This run uses the ASAP7 PDK with modified .lib files. The gates' delay, capacitance and power values were changed, so the results differ from those of the original ASAP7. The other PDK files (.lef, .gds, wire RC) are unchanged.

**src/rtl/sn74ls162_counter.sv**
```systemverilog
// SN74LS162 synchronous decade counter: sync clear/load, ripple carry.
// Define TTL_DELAY_EN to add T_CLK_Q / T_RCO output delays.
module sn74ls162_counter #(
  parameter int T_CLK_Q = 20,
  parameter int T_RCO   = 15
) (
  input  logic       clk,
  input  logic       clr_n,
  input  logic       load_n,
  input  logic       enp,
  input  logic       ent,
  input  logic [3:0] d,
  output logic [3:0] q,
  output logic       rco
);

  logic [3:0] cnt_nxt;
  logic [3:0] q_nxt;
  logic [3:0] ctl;

  assign ctl = {clr_n, load_n, enp, ent};

  // Decade step; states 10..15 fold back into 0..9 within two counts.
  always_comb begin
    cnt_nxt = 4'd0;
    case (q)
      4'd0:  cnt_nxt = 4'd1;
      4'd1:  cnt_nxt = 4'd2;
      4'd2:  cnt_nxt = 4'd3;
      4'd3:  cnt_nxt = 4'd4;
      4'd4:  cnt_nxt = 4'd5;
      4'd5:  cnt_nxt = 4'd6;
      4'd6:  cnt_nxt = 4'd7;
      4'd7:  cnt_nxt = 4'd8;
      4'd8:  cnt_nxt = 4'd9;
      4'd9:  cnt_nxt = 4'd0;
      4'd10: cnt_nxt = 4'd11;
      4'd11: cnt_nxt = 4'd6;
      4'd12: cnt_nxt = 4'd13;
      4'd13: cnt_nxt = 4'd4;
      4'd14: cnt_nxt = 4'd15;
      4'd15: cnt_nxt = 4'd2;
      default: cnt_nxt = 4'bxxxx;
    endcase
  end

  // Control priority clear > load > count > hold; unknown control
  // falls to the default and poisons q instead of picking a branch.
  always_comb begin
    q_nxt = q;
    case (ctl)
      4'b0000, 4'b0001, 4'b0010, 4'b0011,
      4'b0100, 4'b0101, 4'b0110, 4'b0111:
        q_nxt = 4'd0;
      4'b1000, 4'b1001, 4'b1010, 4'b1011:
        q_nxt = d;
      4'b1111:
        q_nxt = cnt_nxt;
      4'b1100, 4'b1101, 4'b1110:
        q_nxt = q;
      default:
        q_nxt = 4'bxxxx;
    endcase
  end

`ifdef TTL_DELAY_EN
  // State register with TTL clock-to-q delay.
  always_ff @(posedge clk) begin
    q <= #T_CLK_Q q_nxt;
  end

  assign #T_RCO rco = ent & (q == 4'd9);
`else
  localparam int unused_delays = T_CLK_Q + T_RCO;

  // State register, zero-delay functional model.
  always_ff @(posedge clk) begin
    q <= q_nxt;
  end

  assign rco = ent & (q == 4'd9);
`endif

endmodule

```
**config.mk**
```make
export PLATFORM = asap7
export DESIGN_NAME = sn74ls162_counter
export DESIGN_NICKNAME = d
export VERILOG_FILES = /design/src/rtl/sn74ls162_counter.sv
export SDC_FILE = /design/constraint.sdc
export NUM_CORES = 1
export LEC_CHECK = 0
export BUFFER_PORTS_ARGS = -buffer_cell BUFx3_ASAP7_75t_R
export CORE_AREA = 1 1 5.1 5.3
export CORNER = TC
export CTS_CLUSTER_SIZE = 40
export DETAILED_ROUTE_END_ITERATION = 7
export DIE_AREA = 0 0 6.1 6.3
export PLACE_DENSITY = 0.59
export SETUP_SLACK_MARGIN = 50.0
export SLEW_MARGIN = 20
export SYNTH_ARGS = -nofsm -noshare
export SYNTH_HDL_FRONTEND = slang
export SYNTH_SLANG_ARGS = --single-unit
export TC_NLDM_LIB_FILES = /design/modified/asap7sc7p5t_AO_RVT_TT_nldm_211120.lib /design/modified/asap7sc7p5t_INVBUF_RVT_TT_nldm_220122.lib /design/modified/asap7sc7p5t_OA_RVT_TT_nldm_211120.lib /design/modified/asap7sc7p5t_SIMPLE_RVT_TT_nldm_211120.lib /design/modified/asap7sc7p5t_SEQ_RVT_TT_nldm_220123.lib
```
**constraint.sdc**
```tcl
# times in ps, capacitances in fF
create_clock -name clk -period 480 [get_ports clk]
set_input_delay 24 -clock clk [delete_from_list [all_inputs] [get_ports clk]]
set_output_delay 24 -clock clk [all_outputs]
set_load 1 [all_outputs]
```
**asap7_excerpts/config.mk**
```make
# Some lines of asap7/config.mk
# A value set with ?= is a default, which the design's own settings replace.
export DONT_USE_CELLS          = *x1p*_ASAP7* *xp*_ASAP7*
export DONT_USE_CELLS          += SDF* ICG*
export IO_PLACER_H             ?= M4
export IO_PLACER_V             ?= M5
export MIN_ROUTING_LAYER       ?= M2
export MIN_CLK_ROUTING_LAYER   ?= M4
export MAX_ROUTING_LAYER       ?= M7
```
**asap7_excerpts/tech.lef**
```lef
# Some lines of asap7/lef/asap7_tech_1x_201209.lef
LAYER M1
  TYPE ROUTING ;
  DIRECTION VERTICAL ;
  PITCH 0.036 ;
  WIDTH 0.018 ;
END M1
LAYER M2
  TYPE ROUTING ;
  DIRECTION HORIZONTAL ;
  WIDTH 0.018 ;
  PITCH 0.045 0.036 ;
END M2
LAYER M3
  TYPE ROUTING ;
  DIRECTION VERTICAL ;
  PITCH 0.036 ;
  WIDTH 0.018 ;
END M3
LAYER M4
  TYPE ROUTING ;
  DIRECTION HORIZONTAL ;
  PITCH 0.048 ;
  WIDTH 0.024 ;
END M4
LAYER M5
  TYPE ROUTING ;
  DIRECTION VERTICAL ;
  PITCH 0.048 ;
  WIDTH 0.024 ;
END M5
LAYER M6
  TYPE ROUTING ;
  DIRECTION HORIZONTAL ;
  PITCH 0.064 ;
  WIDTH 0.032 ;
END M6
LAYER M7
  TYPE ROUTING ;
  DIRECTION VERTICAL ;
  PITCH 0.064 ;
  WIDTH 0.032 ;
  TYPE ROUTING ;
  DIRECTION VERTICAL ;
END M7
# Some lines of asap7/lef/asap7sc7p5t_28_R_1x_220121a.lef
SITE asap7sc7p5t
  CLASS CORE ;
  SIZE 0.054 BY 0.270 ;
END asap7sc7p5t
```
**asap7_excerpts/setRC.tcl**
```tcl
# Some lines of asap7/setRC.tcl
# Resistance in kohm and capacitance in fF, per um of wire. Final timing uses extracted values instead.
set_layer_rc -layer M2 -resistance 4.62311E-02 -capacitance 1.84542E-01
set_layer_rc -layer M3 -resistance 3.63251E-02 -capacitance 1.53955E-01
set_layer_rc -layer M4 -resistance 2.03083E-02 -capacitance 1.89434E-01
set_layer_rc -layer M5 -resistance 1.93005E-02 -capacitance 1.71593E-01
set_layer_rc -layer M6 -resistance 1.18619E-02 -capacitance 1.76146E-01
set_layer_rc -layer M7 -resistance 1.25311E-02 -capacitance 1.47030E-01
set_wire_rc -signal -resistance 3.23151E-02 -capacitance 1.73323E-01
set_wire_rc -clock -resistance 5.13971E-02 -capacitance 1.44549E-01
```
**asap7_excerpts/modified/cells.lib**
```liberty
/* modified .lib: these are not the original PDK's values */
/* An excerpt, not the whole library; the values are the modified ones that the flow read. Cells:
   for some kinds of gate, the type with the most instances after synthesis of run 1. Some cells of
   the worst setup path after layout of run 1 are included. Some of that path's arcs have their
   delay table, with only the index points near the path's slews and loads. The other tables are
   samples, cut to their first index points. Units and nominal conditions, the same in each file,
   are given once. Other cells, attributes and tables are omitted. */
/* /design/modified/asap7sc7p5t_AO_RVT_TT_nldm_211120.lib (modified) */
library (asap7sc7p5t_AO_RVT_TT_nldm_211120) {
  delay_model : table_lookup;
  capacitive_load_unit (1,ff);
  leakage_power_unit : "1pW";
  time_unit : "1ps";
  voltage_unit : "1V";
  input_threshold_pct_fall : 50;
  input_threshold_pct_rise : 50;
  nom_voltage : 0.7;
  output_threshold_pct_fall : 50;
  output_threshold_pct_rise : 50;
  slew_lower_threshold_pct_fall : 10;
  slew_lower_threshold_pct_rise : 10;
  slew_upper_threshold_pct_fall : 90;
  slew_upper_threshold_pct_rise : 90;
  lu_table_template (delay_template_7x7_x1) {
    variable_1 : input_net_transition;
    variable_2 : total_output_net_capacitance;
  }
  power_lut_template (power_template_7x7_x1) {
    variable_1 : input_transition_time;
    variable_2 : total_output_net_capacitance;
  }
  cell (AO32x1_ASAP7_75t_R) {
    area : 0.11664;
    leakage_power () {
      value : 284.286;
    }
    pin (Y) {
      direction : output;
      function : "(A1 * A2 * A3) + (B1 * B2)";
      timing () {
        related_pin : "A1";
        timing_sense : positive_unate;
        timing_type : combinational;
        cell_rise (delay_template_7x7_x1) {
          index_1 ("5, 10");
          index_2 ("0.72, 1.44");
          values ( \
            "31.9585, 37.2589", \
            "33.8262, 39.2042" \
          );
        }
      }
      internal_power () {
        related_pin : "B2";
        when : "(!A1 * !A2 * !A3 * B1)";
        rise_power (power_template_7x7_x1) {
          index_1 ("5, 10, 20");
          index_2 ("0.72, 1.44, 2.88");
          values ( \
            "0.153072, 0.158624, 0.164344", \
            "0.149311, 0.154799, 0.160664", \
            "0.14354, 0.147639, 0.151974" \
          );
        }
      }
    }
    pin (A1) {
      direction : input;
      capacitance : 0.401919;
      rise_capacitance : 0.398809;
      fall_capacitance : 0.401919;
    }
    pin (A2) {
      direction : input;
      capacitance : 0.333498;
      rise_capacitance : 0.333498;
      fall_capacitance : 0.330546;
    }
    pin (A3) {
      direction : input;
      capacitance : 0.372262;
      rise_capacitance : 0.372262;
      fall_capacitance : 0.368841;
    }
    pin (B1) {
      direction : input;
      capacitance : 0.354441;
      rise_capacitance : 0.354441;
      fall_capacitance : 0.35443;
    }
    pin (B2) {
      direction : input;
      capacitance : 0.320906;
      rise_capacitance : 0.320906;
      fall_capacitance : 0.316379;
    }
  }
}
/* /design/modified/asap7sc7p5t_INVBUF_RVT_TT_nldm_220122.lib (modified) */
library (asap7sc7p5t_INVBUF_RVT_TT_nldm_211120) {
  lu_table_template (delay_template_7x7_x1) {
    variable_1 : input_net_transition;
    variable_2 : total_output_net_capacitance;
  }
  cell (BUFx3_ASAP7_75t_R) {
    area : 0.08748;
    pin (Y) {
      direction : output;
      function : "A";
      timing () {
        related_pin : "A";
        timing_sense : positive_unate;
        timing_type : combinational;
        cell_rise (delay_template_7x7_x1) {
          index_1 ("10, 20, 40");
          index_2 ("1.44, 2.88, 5.76");
          values ( \
            "20.5296, 23.4037, 28.4662", \
            "24.4792, 27.3247, 32.3532", \
            "30.7525, 33.6828, 38.7954" \
          );
        }
      }
    }
    pin (A) {
      direction : input;
      capacitance : 0.554039;
      rise_capacitance : 0.554039;
      fall_capacitance : 0.554018;
    }
  }
  cell (BUFx6f_ASAP7_75t_R) {
    area : 0.1458;
    leakage_power () {
      value : 679.392;
    }
    pin (Y) {
      direction : output;
      function : "A";
    }
    pin (A) {
      direction : input;
      capacitance : 1.05853;
      rise_capacitance : 1.05749;
      fall_capacitance : 1.05853;
    }
  }
  cell (INVx1_ASAP7_75t_R) {
    area : 0.04374;
    leakage_power () {
      value : 62.4137;
    }
    pin (Y) {
      direction : output;
      function : "!A";
      timing () {
        related_pin : "A";
        timing_sense : negative_unate;
        timing_type : combinational;
        cell_rise (delay_template_7x7_x1) {
          index_1 ("10, 20, 40, 80");
          index_2 ("2.88, 5.76");
          values ( \
            "26.835, 44.5439", \
            "32.8051, 50.3091", \
            "43.766, 61.9409", \
            "60.0481, 84.1954" \
          );
        }
      }
    }
    pin (A) {
      direction : input;
      capacitance : 0.68812;
      rise_capacitance : 0.68812;
      fall_capacitance : 0.687808;
    }
  }
}
/* /design/modified/asap7sc7p5t_OA_RVT_TT_nldm_211120.lib (modified) */
library (asap7sc7p5t_OA_RVT_TT_nldm_211120) {
  lu_table_template (delay_template_7x7_x1) {
    variable_1 : input_net_transition;
    variable_2 : total_output_net_capacitance;
  }
  cell (OA211x2_ASAP7_75t_R) {
    area : 0.11664;
    leakage_power () {
      value : 247.176;
    }
    pin (Y) {
      direction : output;
      function : "(A1 * B * C) + (A2 * B * C)";
      timing () {
        related_pin : "A1";
        timing_sense : positive_unate;
        timing_type : combinational;
        cell_rise (delay_template_7x7_x1) {
          index_1 ("5, 10");
          index_2 ("1.44, 2.88");
          values ( \
            "21.6208, 25.0617", \
            "22.7789, 26.224" \
          );
        }
      }
    }
    pin (A1) {
      direction : input;
      capacitance : 0.512497;
      rise_capacitance : 0.507279;
      fall_capacitance : 0.512497;
    }
    pin (A2) {
      direction : input;
      capacitance : 0.542753;
      rise_capacitance : 0.542484;
      fall_capacitance : 0.542753;
    }
    pin (B) {
      direction : input;
      capacitance : 0.413503;
      rise_capacitance : 0.413503;
      fall_capacitance : 0.406926;
    }
    pin (C) {
      direction : input;
      capacitance : 0.424677;
      rise_capacitance : 0.424677;
      fall_capacitance : 0.415649;
    }
  }
}
/* /design/modified/asap7sc7p5t_SIMPLE_RVT_TT_nldm_211120.lib (modified) */
library (asap7sc7p5t_SIMPLE_RVT_TT_nldm_211120) {
  lu_table_template (delay_template_7x7_x1) {
    variable_1 : input_net_transition;
    variable_2 : total_output_net_capacitance;
  }
  power_lut_template (power_template_7x7_x1) {
    variable_1 : input_transition_time;
    variable_2 : total_output_net_capacitance;
  }
  cell (AND2x2_ASAP7_75t_R) {
    area : 0.08748;
    leakage_power () {
      value : 304.066;
    }
    pin (Y) {
      direction : output;
      function : "(A * B)";
    }
    pin (A) {
      direction : input;
      capacitance : 0.531659;
      rise_capacitance : 0.531659;
      fall_capacitance : 0.517113;
    }
    pin (B) {
      direction : input;
      capacitance : 0.578954;
      rise_capacitance : 0.578627;
      fall_capacitance : 0.578954;
    }
  }
  cell (AND5x1_ASAP7_75t_R) {
    area : 0.11664;
    pin (Y) {
      direction : output;
      function : "(A * B * C * D * E)";
      timing () {
        related_pin : "D";
        timing_sense : positive_unate;
        timing_type : combinational;
        cell_rise (delay_template_7x7_x1) {
          index_1 ("40, 80, 160");
          index_2 ("5.76, 11.52");
          values ( \
            "60.8304, 82.4856", \
            "65.401, 87.1878", \
            "72.2015, 94.1068" \
          );
        }
      }
    }
    pin (A) {
      direction : input;
      capacitance : 0.566999;
      rise_capacitance : 0.564897;
      fall_capacitance : 0.566999;
    }
    pin (B) {
      direction : input;
      capacitance : 0.514428;
      rise_capacitance : 0.514428;
      fall_capacitance : 0.502678;
    }
    pin (C) {
      direction : input;
      capacitance : 0.513407;
      rise_capacitance : 0.513407;
      fall_capacitance : 0.500375;
    }
    pin (D) {
      direction : input;
      capacitance : 0.51499;
      rise_capacitance : 0.51499;
      fall_capacitance : 0.500794;
    }
    pin (E) {
      direction : input;
      capacitance : 0.555526;
      rise_capacitance : 0.555526;
      fall_capacitance : 0.540227;
    }
  }
  cell (NAND2x1_ASAP7_75t_R) {
    area : 0.08748;
    leakage_power () {
      value : 143.24;
    }
    pin (Y) {
      direction : output;
      function : "(!A) + (!B)";
      timing () {
        related_pin : "A";
        timing_sense : negative_unate;
        timing_type : combinational;
        cell_rise (delay_template_7x7_x1) {
          index_1 ("5, 10");
          index_2 ("0.72, 1.44, 2.88");
          values ( \
            "9.23562, 11.8738, 17.0193", \
            "10.7623, 13.4871, 18.6154" \
          );
        }
      }
    }
    pin (A) {
      direction : input;
      capacitance : 1.0991;
      rise_capacitance : 1.0991;
      fall_capacitance : 1.05891;
    }
    pin (B) {
      direction : input;
      capacitance : 1.09927;
      rise_capacitance : 1.09762;
      fall_capacitance : 1.09927;
    }
  }
  cell (NOR2x1_ASAP7_75t_R) {
    area : 0.08748;
    leakage_power () {
      value : 135.404;
    }
    pin (Y) {
      direction : output;
      function : "(!A * !B)";
      timing () {
        related_pin : "A";
        timing_sense : negative_unate;
        timing_type : combinational;
        cell_rise (delay_template_7x7_x1) {
          index_1 ("5, 10");
          index_2 ("0.72, 1.44, 2.88");
          values ( \
            "11.0154, 14.3454, 20.9054", \
            "12.8, 16.1562, 22.7504" \
          );
        }
      }
    }
    pin (A) {
      direction : input;
      capacitance : 1.02139;
      rise_capacitance : 0.983018;
      fall_capacitance : 1.02139;
    }
    pin (B) {
      direction : input;
      capacitance : 1.03752;
      rise_capacitance : 1.03752;
      fall_capacitance : 1.035;
    }
  }
  cell (OR2x2_ASAP7_75t_R) {
    area : 0.08748;
    leakage_power () {
      value : 193.74;
    }
    pin (Y) {
      direction : output;
      function : "(A) + (B)";
      timing () {
        related_pin : "A";
        timing_sense : positive_unate;
        timing_type : combinational;
        cell_rise (delay_template_7x7_x1) {
          index_1 ("5, 10, 20");
          index_2 ("1.44, 2.88, 5.76");
          values ( \
            "16.4473, 19.4463, 24.8112", \
            "18.0155, 21.0287, 26.3961", \
            "21.0089, 23.9833, 29.3484" \
          );
        }
      }
    }
    pin (A) {
      direction : input;
      capacitance : 0.496583;
      rise_capacitance : 0.485549;
      fall_capacitance : 0.496583;
    }
    pin (B) {
      direction : input;
      capacitance : 0.510349;
      rise_capacitance : 0.510349;
      fall_capacitance : 0.509168;
    }
  }
  cell (XOR2x2_ASAP7_75t_R) {
    area : 0.16038;
    leakage_power () {
      value : 586.273;
    }
    pin (Y) {
      direction : output;
      function : "(A * !B) + (!A * B)";
      timing () {
        related_pin : "A";
        timing_sense : positive_unate;
        timing_type : combinational;
        when : "!B";
        cell_rise (delay_template_7x7_x1) {
          index_1 ("5, 10");
          index_2 ("1.44, 2.88, 5.76");
          values ( \
            "29.1166, 34.0547, 42.5177", \
            "30.6414, 35.5761, 44.0389" \
          );
        }
      }
      internal_power () {
        related_pin : "B";
        when : "!A";
        rise_power (power_template_7x7_x1) {
          index_1 ("5, 10");
          index_2 ("1.44, 2.88");
          values ( \
            "0.213904, 0.220593", \
            "0.210876, 0.217935" \
          );
        }
      }
    }
    pin (A) {
      direction : input;
      capacitance : 0.948462;
      rise_capacitance : 0.864321;
      fall_capacitance : 0.948462;
    }
    pin (B) {
      direction : input;
      capacitance : 1.00119;
      rise_capacitance : 1.00119;
      fall_capacitance : 0.993267;
    }
  }
}
/* /design/modified/asap7sc7p5t_SEQ_RVT_TT_nldm_220123.lib (modified) */
library (asap7sc7p5t_SEQ_RVT_TT_nldm_220123) {
  lu_table_template (delay_template_7x7) {
    variable_1 : input_net_transition;
    variable_2 : total_output_net_capacitance;
  }
  power_lut_template (passive_power_template_7x1) {
    variable_1 : input_transition_time;
  }
  cell (DFFHQNx1_ASAP7_75t_R) {
    area : 0.2916;
    leakage_power () {
      value : 521.503;
    }
    pin (QN) {
      direction : output;
      function : "IQN";
      timing () {
        related_pin : "CLK";
        timing_sense : non_unate;
        timing_type : rising_edge;
        cell_fall (delay_template_7x7) {
          index_1 ("5, 10, 20");
          index_2 ("0.72, 1.44, 2.88");
          values ( \
            "66.7329, 74.4248, 86.649", \
            "69.2889, 76.9788, 89.2042", \
            "74.0978, 81.7899, 94.0128" \
          );
        }
      }
    }
    pin (CLK) {
      direction : input;
      capacitance : 0.346557;
      rise_capacitance : 0.346361;
      fall_capacitance : 0.346557;
      internal_power () {
        when : "(!D * !QN)";
        fall_power (passive_power_template_7x1) {
          index_1 ("5, 10, 20");
          values ( \
            "0.602529, 0.598925, 0.592731" \
          );
        }
      }
    }
    pin (D) {
      direction : input;
      capacitance : 0.40794;
      rise_capacitance : 0.40794;
      fall_capacitance : 0.405665;
    }
    ff (IQN,IQNN) {
      clocked_on : "CLK";
      next_state : "!D";
    }
  }
}
```
The following results are with the modified .lib, not the original.
# The excerpt's cells in the synthesized netlist of run 1
[synth_cell_usage]
columns = ["lib_cell", "count", "area_um2"]
rows = [
  ["DFFHQNx1", 8, 2.333],
  ["INVx1", 4, 0.175],
  ["AO32x1", 3, 0.350],
  ["AND2x2", 3, 0.262],
  ["NAND2x1", 3, 0.262],
  ["XOR2x2", 2, 0.321],
  ["BUFx6f", 2, 0.292],
  ["OA211x2", 2, 0.233],
  ["BUFx3", 2, 0.175],
  ["AND5x1", 1, 0.117],
  ["NOR2x1", 1, 0.087],
  ["OR2x2", 1, 0.087],
  ["types not in the excerpt (8)", 14, 1.473],
  ["total", 46, 6.167],
]

# Worst setup path after layout of run 1, arc by arc
# Loads are pin plus wire capacitance. Wire resistance can move a delay away from a plain table lookup.
[layout_launch]
path_type = "register to output"
launch_clock_arrival_ps = 42.9
[layout_path_arcs]
columns = ["lib_cell", "arc", "edges", "wire_delay_in_ps", "input_slew_ps", "fanout", "load_cap_fF", "cell_delay_ps"]
rows = [
  ["DFFHQNx1", "CLK to QN", "rise to fall", 0.0, 14.6, 1, 0.71, 71.3],
  ["INVx1", "A to Y", "fall to rise", 0.0, 26.7, 5, 3.22, 38.4],
  ["AND5x1", "D to Y", "rise to rise", 0.4, 52.8, 1, 0.61, 42.9],
  ["BUFx3", "A to Y", "rise to rise", 0.0, 14.8, 1, 1.14, 21.8],
]
[layout_path_end]
arrival_ps = 217.9
required_ps = 456.0
slack_ps = 238.1

The following results are with the modified .lib, not the original.
==> flow_summary.ini, run 1 <==
[setup_path]
required_ps = 456
cp_max_fo = 5
worst_setup_path_end_kind = output port
critPathKind = flip-flop to output port
r2r-start = cnt_nxt[1]
worst-r2r-cell-count = 5
arrival_ps = 218
start_kind = flip-flop
reg2reg_to = cnt_nxt[1]
reg2reg_slack_ps = 245

[finish]
multi_input_area_um2 = 3.076
syn_to_final_growth_pct = 28.61
nets = 69
drive_above_1_share_pct = 51.72
finalCoreUtilization_pct = 48.36
fillerInstances = 97
antenna_cells = 0
regArea_um2 = 2.333

[timing]
fin_skew_ps = 1.877
setup_ws_ps = 238.1
maxSlewHeadroom_pct = 75.64
hold_viol = 0
layout_min_cycle_time_ps = 241.9
rsz0062_at_grt = no
finalCritPeriodShare_pct = 50.39
slew_violations = 0
clock.fmax_ghz = 4.134
setup_tns_ps = 0
tightest_slew_ps = 77.96
setup_viol = 0

[clocking]
cts_max_level = 1
cts_setup_buffers = 0
clk_latency_ps = 43
cts.clk_slew.worst_paths_ps = 15
cts_root_buffer = BUFx2
post_cts_resized = 0
cts.path.max_buffers = 2
cts_buffers = 3
cts.sinks = 8
cts_hold_buf = 0
cts_tree = done

[routing]
num_vias = 464
wirelength_um = 106
top_layer_used = M5
drt-wirelength-per-cell_um = 1.205
wl_m2_um = 38
wl_m3_um = 46
drt_first_pass_iters = 2
m4_length_um = 11
route.detailed.drc = 0
ant_nets = 0
drt_iter0_drc = 3
routed_via_density = 5.273

[place]
hpwlAfterDp_um = 88.90
dp_slack_ps = 225.3
portBuffers = 13
gp_congestion = 0.4605

[min_path]
whs_path_depth = 2
min_to = cnt_nxt[0]
hp-class = input port to flip-flop
min-delay-start = clr_n

[global_route]
grt_overflow = 0
grt_pass1_vias = 442
track_usage_pct = 3.963
grt_pass1_wl_um = 178
grt_max_degree = 9

[floorplan]
die_h_um = 6.300
core_um2 = 16.40
die_area_um2 = 38.43
start_util_pct = 37.60
placementRows = 15
ioPinCount = 14
fp.dieW_um = 6.100

[run_status]
status = finished, final reports clean

[logic_synthesis]
ys_ff_latch = 8
syn_nets = 55
synth.avg_cell_area_um2 = 0.1341
synthCells = 46
netlist_area_um2 = 6.167
yosysWarnings = 1
ys_seq_area_share_pct = 37.83
synth_cell_type_count = 20

[pwr]
irDropWorstVdd_mv = 1.040
power_density_mw_per_mm2 = 7069
p_leak_nw = 12.60

[run]
max-cap-violations = 0
synthesized netlist by cell type:
| cell type | instances | share of area, % |
|---|---|---|
| DFFHQNx1 | 8 | 38 |
| INVx1 | 4 | 2.8 |
| AND2x2 | 3 | 4.3 |
| AO21x1 | 3 | 4.3 |
| AO32x1 | 3 | 5.7 |
| NAND2x1 | 3 | 4.3 |
| AND3x1 | 2 | 2.8 |
| AO22x2 | 2 | 4.7 |
| AOI21x1 | 2 | 3.8 |
| BUFx3 | 2 | 2.8 |
| BUFx6f | 2 | 4.7 |
| INVx2 | 2 | 1.9 |
| OA211x2 | 2 | 3.8 |
| XOR2x2 | 2 | 5.2 |
| AND5x1 | 1 | 1.9 |
| AOI22x1 | 1 | 2.4 |
| NAND2x2 | 1 | 2.4 |
| NOR2x1 | 1 | 1.4 |
| OA21x2 | 1 | 1.7 |
| OR2x2 | 1 | 1.4 |
routing by layer:
layer | global-route usage [%] | up-vias
M7 | 0 | -
M6 | 0 | 0
M5 | 3.808 | 0
M4 | 1.720 | 12
M3 | 6.265 | 38
M2 | 8.094 | 232
M1 | - | 182
area by class of cell:
cell class | count | share of cell area (%)
tap | 30 | 11.03
multi-input combinational | 28 | 38.79
sequential | 8 | 29.41
inverter | 6 | 3.676
timing repair buffer | 13 | 14.34
clock buffer | 3 | 2.757
through the flow:
step / std cells / total power [W] / hold WS, ps / cell area [µm²]
final: 88 / 0.00005607 / 12.12 / 7.932
after global routing: 88 / 0.00005774 / 10.73 / 7.932
after CTS: 88 / 0.00005617 / 10.68 / 7.932
after detailed placement: 85 / 0.00004154 / 61.17 / 7.713
after global placement: 85 / 0.00004162 / 61.72 / 7.713
after floorplan: 46 / 0.00003817 / 26.46 / 6.167
power by group:
group / total [W] / internal (W) / switching (W)
Sequential: 0.0000257 / 0.0000245 / 0.00000113
Combinational: 0.0000152 / 0.00000985 / 0.00000536
Clock: 0.0000152 / 0.0000101 / 0.00000510
how the worst max path moves through the flow:
| stage | startpoint | endpoint |
|---|---|---|
| after global placement | load_n | cnt_nxt[2] |
| after global routing | q[0] | rco |
| after CTS | q[0] | rco |
| after floorplan | cnt_nxt[2] | cnt_nxt[2] |
| after detailed placement | load_n | cnt_nxt[2] |
| final | q[0] | rco |
layout by cell type (no fill, tap or decap):
master,count
INVx1,4
AOI21x1,2
XOR2x2,2
OA211x2,2
AO22x2,2
OA21x2,1
OR2x2,1
AO21x1,3
BUFx2,3
AO32x1,3
NOR2x1,1
INVx2,2
DFFHQNx1,8
AOI22x1,1
AND2x2,3
NAND2x1,3
AND5x1,1
NAND2x2,1
BUFx3,13
AND3x1,2
cell families (layout without fill, tap and decap cells):
logic type	Yosys count	count (layout)	synth area share, %
compound gates	14	14	26.24
xor+xnor	2	2	5.201
buf+inv	10	22	12.29
flops	8	8	37.83
simple gates	12	12	18.44
critical path, cell delays in order, from the launching register on:
cell and delay (ps):
DFFHQNx1 71, INVx1 38, AND5x1 43, BUFx3 22
state kept, by name, indices dropped and copies added (netlist names):
name,cells
cnt_nxt,4
q,4
(Power assumes the default switching activity.)
==> run 2, diff against run 1 <==
Settings changed: PLACE_DENSITY 0.59 to 0.61.
Clock period 480 ps to 200 ps, I/O delays scaled along.
The following results are with the modified .lib, not the original.
==> flow_summary.ini, run 2 (synthesized netlist as in run 1, its figures left out) <==
[clocking]
cts.sinks = 8
cts_hold_buf = 0
clk_latency_ps = 42
cts.path.max_buffers = 2
cts_tree = done
cts.clk_slew.worst_paths_ps = 14
cts_root_buffer = BUFx2
cts_buffers = 3
cts_max_level = 1

[setup_path]
cp_max_fo = 3
required_ps = 190
r2r-start = cnt_nxt[1]
worst_setup_path_end_kind = output port
start_kind = flip-flop
reg2reg_slack_ps = -34
critPathLaunch = q[3]
arrival_ps = 232
critPathKind = flip-flop to output port

[finish]
nets = 82
final_cell_mix = BUFx3, DFFHQNx1, INVx2, BUFx6f
drive_above_1_share_pct = 63.38
fillerInstances = 99
finalNonFillerCells = 101
final_common_cell = BUFx3
regArea_um2 = 2.333
antenna_cells = 0
finalCoreUtilization_pct = 56.89
multi_input_area_um2 = 3.076
syn_to_final_growth_pct = 51.31

[timing]
whs_ps = 23.90
setup_tns_ps = -165.2
layout_min_cycle_time_ps = 241.7
setup_ws_ps = -41.68
clock.fmax_ghz = 4.138
slew_violations = 0
finalCritPeriodShare_pct = 120.8
rsz0062_at_grt = yes
maxSlewHeadroom_pct = 77.61
fin_skew_ps = 1.561
hold_viol = 0
tightest_slew_ps = 71.64
setup_viol = 10

[routing]
drt_first_pass_iters = 2
wl_m2_um = 39
drt_iter0_drc = 7
wirelength_um = 112
route.detailed.drc = 0
wl_m3_um = 51
drt-wirelength-per-cell_um = 1.109
m4_length_um = 10
routed_via_density = 4.832
ant_nets = 0
num_vias = 488

[floorplan]
core_um2 = 16.40
die_h_um = 6.300
start_util_pct = 37.60
die_area_um2 = 38.43
placementRows = 15
ioPinCount = 14
fp.dieW_um = 6.100

[run_status]
status = complete, but fails checks
failed_checks = negative setup slack

[pwr]
combPwrFrac_pct = 35.8
swShare_pct = 19.38
p_leak_nw = 16.18
power_frac_seq_pct = 40.7
p_int_w = 0.0001225
switchingPower_w = 0.00002946
power_density_mw_per_mm2 = 16290
irDropWorstVdd_mv = 2.647
power.share.clock_pct = 23.5

[place]
hpwlAfterDp_um = 93.80
place_inst = 97
gp_congestion = 0.4634
portBuffers = 13

[global_route]
grt_pass1_vias = 482
grt_pass1_wl_um = 186
grt_overflow = 0
grt_max_degree = 9
track_usage_pct = 4.040

[run]
max-cap-violations = 0

[min_path]
min-delay-start = d[3]
hp-class = input port to flip-flop
[run 2: layout make-up]
class | instances | area share (%)
Multi-Input combinational cell | 28 | 32.97
Timing Repair Buffer | 26 | 26.88
Sequential cell | 8 | 25.00
Clock buffer | 3 | 2.344
Inverter | 6 | 3.437
Tap cell | 30 | 9.375
[run 2: repair_timing]
action,in CTS,in global routing
endpoints found under the hold margin,0,0
pin swaps,4,4
endpoints found under the setup margin,13,13
resized for setup,4,1
setup buffers,1,0
[run 2: worst paths after layout]
kind / end / cells after the start
setup / recovery: rco / 4
hold / removal: q[3] / 4
setup reg to reg: cnt_nxt[1] / 5
hold reg to reg: q[3] / 2
[run 2: routing by layer]
layer  GRT usage, %  part of all wire (%)  vias to the layer above
M3            6.916                    46                       20
M7                0                     0                        -
M5            3.700                   9.8                        0
M4            1.720                   8.9                       12
M1                -                     -                      208
M6                0                     0                        0
M2            7.787                    35                      248
[run 2: worst max-delay path, cell delays in order (launching register included)]
cell and delay (ps):
DFFHQNx1 86, INVx2 22, BUFx3 25, AND5x1 33, BUFx3 22
[run 2: power groups by stage]
stage	clock, W	sequential [W]	combinational (W)
detailed placement	0	0.0000632	0.0000486
CTS	0.0000361	0.0000618	0.0000536
finish	0.0000357	0.0000618	0.0000545
global route	0.0000380	0.0000619	0.0000564
floorplan	0	0.0000630	0.0000287
global placement	0	0.0000633	0.0000485
[run 2: metrics by stage]
step | instance area (µm²) | total power [W] | worst slack, ps
final | 9.331 | 0.0001520 | -41.68
after global routing | 9.331 | 0.0001563 | -47.65
after CTS | 9.273 | 0.0001515 | -41.96
after detailed placement | 8.777 | 0.0001118 | -41.01
after global placement | 8.777 | 0.0001118 | -40.39
after floorplan | 6.182 | 0.00009176 | -49.22
==> run 3, diff against run 2 <==
Settings changed: TNS_END_PERCENT set to 50.
The following results are with the modified .lib, not the original.
==> flow_summary.ini, run 3 (synthesized netlist as in run 1, its figures left out) <==
[routing]
drt_first_pass_iters = 2
num_vias = 503
ant_nets = 0
wl_m3_um = 53
wl_m2_um = 41
drt_iter0_drc = 18
m4_length_um = 12
wirelength_um = 116
route.detailed.drc = 0
drt-wirelength-per-cell_um = 1.160
routed_via_density = 5.030

[clocking]
cts_tree = done
cts.path.max_buffers = 2
cts_root_buffer = BUFx2
cts_max_level = 1
cts.clk_slew.worst_paths_ps = 14
cts_buffers = 3
cts.sinks = 8
clk_latency_ps = 43

[finish]
syn_to_final_growth_pct = 49.65
final_cell_mix = BUFx3, DFFHQNx1, BUFx6f
antenna_cells = 0
multi_input_area_um2 = 3.076
regArea_um2 = 2.333
drive_above_1_share_pct = 61.43
finalNonFillerCells = 100
fillerInstances = 99
finalCoreUtilization_pct = 56.27
final_common_cell = BUFx3
nets = 81

[pwr]
power_frac_seq_pct = 40.6
p_int_w = 0.0001223
power.share.clock_pct = 23.9
combPwrFrac_pct = 35.5
p_leak_nw = 15.96
power_density_mw_per_mm2 = 16520
finalPower_w = 0.0001524
switchingPower_w = 0.00003009
swShare_pct = 19.74
irDropWorstVdd_mv = 3.677

[run]
max-cap-violations = 0

[global_route]
grt_overflow = 0
grt_pass1_wl_um = 191
grt_pass1_vias = 499
grt_max_degree = 9
track_usage_pct = 4.115

[timing]
slew_violations = 0
finalCritPeriodShare_pct = 121.7
clock.fmax_ghz = 4.110
setup_viol = 10
maxSlewHeadroom_pct = 77.24
setup_ws_ps = -43.31
tightest_slew_ps = 72.84
layout_min_cycle_time_ps = 243.3
setup_tns_ps = -230.5
hold_viol = 0
rsz0062_at_grt = yes
fin_skew_ps = 2.261

[floorplan]
die_area_um2 = 38.43
placementRows = 15
ioPinCount = 14
core_um2 = 16.40
fp.dieW_um = 6.100
die_h_um = 6.300
start_util_pct = 37.60

[place]
dp_slack_ps = -39.99
gp_congestion = 0.4583
portBuffers = 13
hpwlAfterDp_um = 95
place_inst = 96

[run_status]
status = complete, but fails checks
failed_checks = negative setup slack

[setup_path]
worst_setup_path_end_kind = output port
required_ps = 190
critPathKind = flip-flop to output port
start_kind = flip-flop
arrival_ps = 233
cp_max_fo = 3

[min_path]
hp-class = input port to flip-flop
[run 3: cell types whose count changed in the layout (fill, tap and decap cells not counted), sizes merged]
cell | previous run | this run
BUF | 29 | 28
[run 3: worst paths after layout]
check	depth (start not counted)	startpoint	end	slack (ps)
max	4	q[3]	rco	-43
min	4	d[3]	q[3]	24
min reg2reg	3	cnt_nxt[3]	q[3]	118
max reg2reg	5	cnt_nxt[1]	cnt_nxt[1]	-36
[run 3: timing repair]
item	in CTS	in global routing
endpoints found under the setup margin	13	13
hold buffers	0	0
setup buffers	0	1
pin swaps	6	6
gates resized for setup	4	2
[run 3: final cells by class]
| type | count | area share (%) |
|---|---|---|
| multi-input combinational | 28 | 33.33 |
| clock buffer | 3 | 2.370 |
| tap | 30 | 9.479 |
| inverter | 6 | 3.318 |
| sequential | 8 | 25.28 |
| timing repair buffer | 25 | 26.22 |
[run 3: power by group through the flow]
stage / sequential, W / clock, W / combinational, W
after floorplan: 0.0000629 / 0 / 0.0000287
after global placement: 0.0000630 / 0 / 0.0000485
after detailed placement: 0.0000631 / 0 / 0.0000484
after CTS: 0.0000618 / 0.0000367 / 0.0000519
after global routing: 0.0000620 / 0.0000392 / 0.0000559
final: 0.0000619 / 0.0000364 / 0.0000542
[run 3: through the flow]
step / instance area [µm²] / hold WS (ps)
6_report: 9.229 / 23.51
5_1_grt: 9.229 / 23.03
4_1_cts: 9.083 / 21.99
3_5_place_dp: 8.675 / 72.50
3_3_place_gp: 8.675 / 72.14
2_1_floorplan: 6.167 / 12.46
[run 3: metal layers]
metal	GRT usage, %	share of wire [%]
M2	7.865	35
M3	7.242	46
M4	1.950	10
M5	3.373	7.8
M6	0	0
M7	0	0
[run 3: critical path: stages, from the launching register on]
cell and delay, ps:
DFFHQNx1 87, INVx2 22, BUFx3 25, AND5x1 34, BUFx3 22
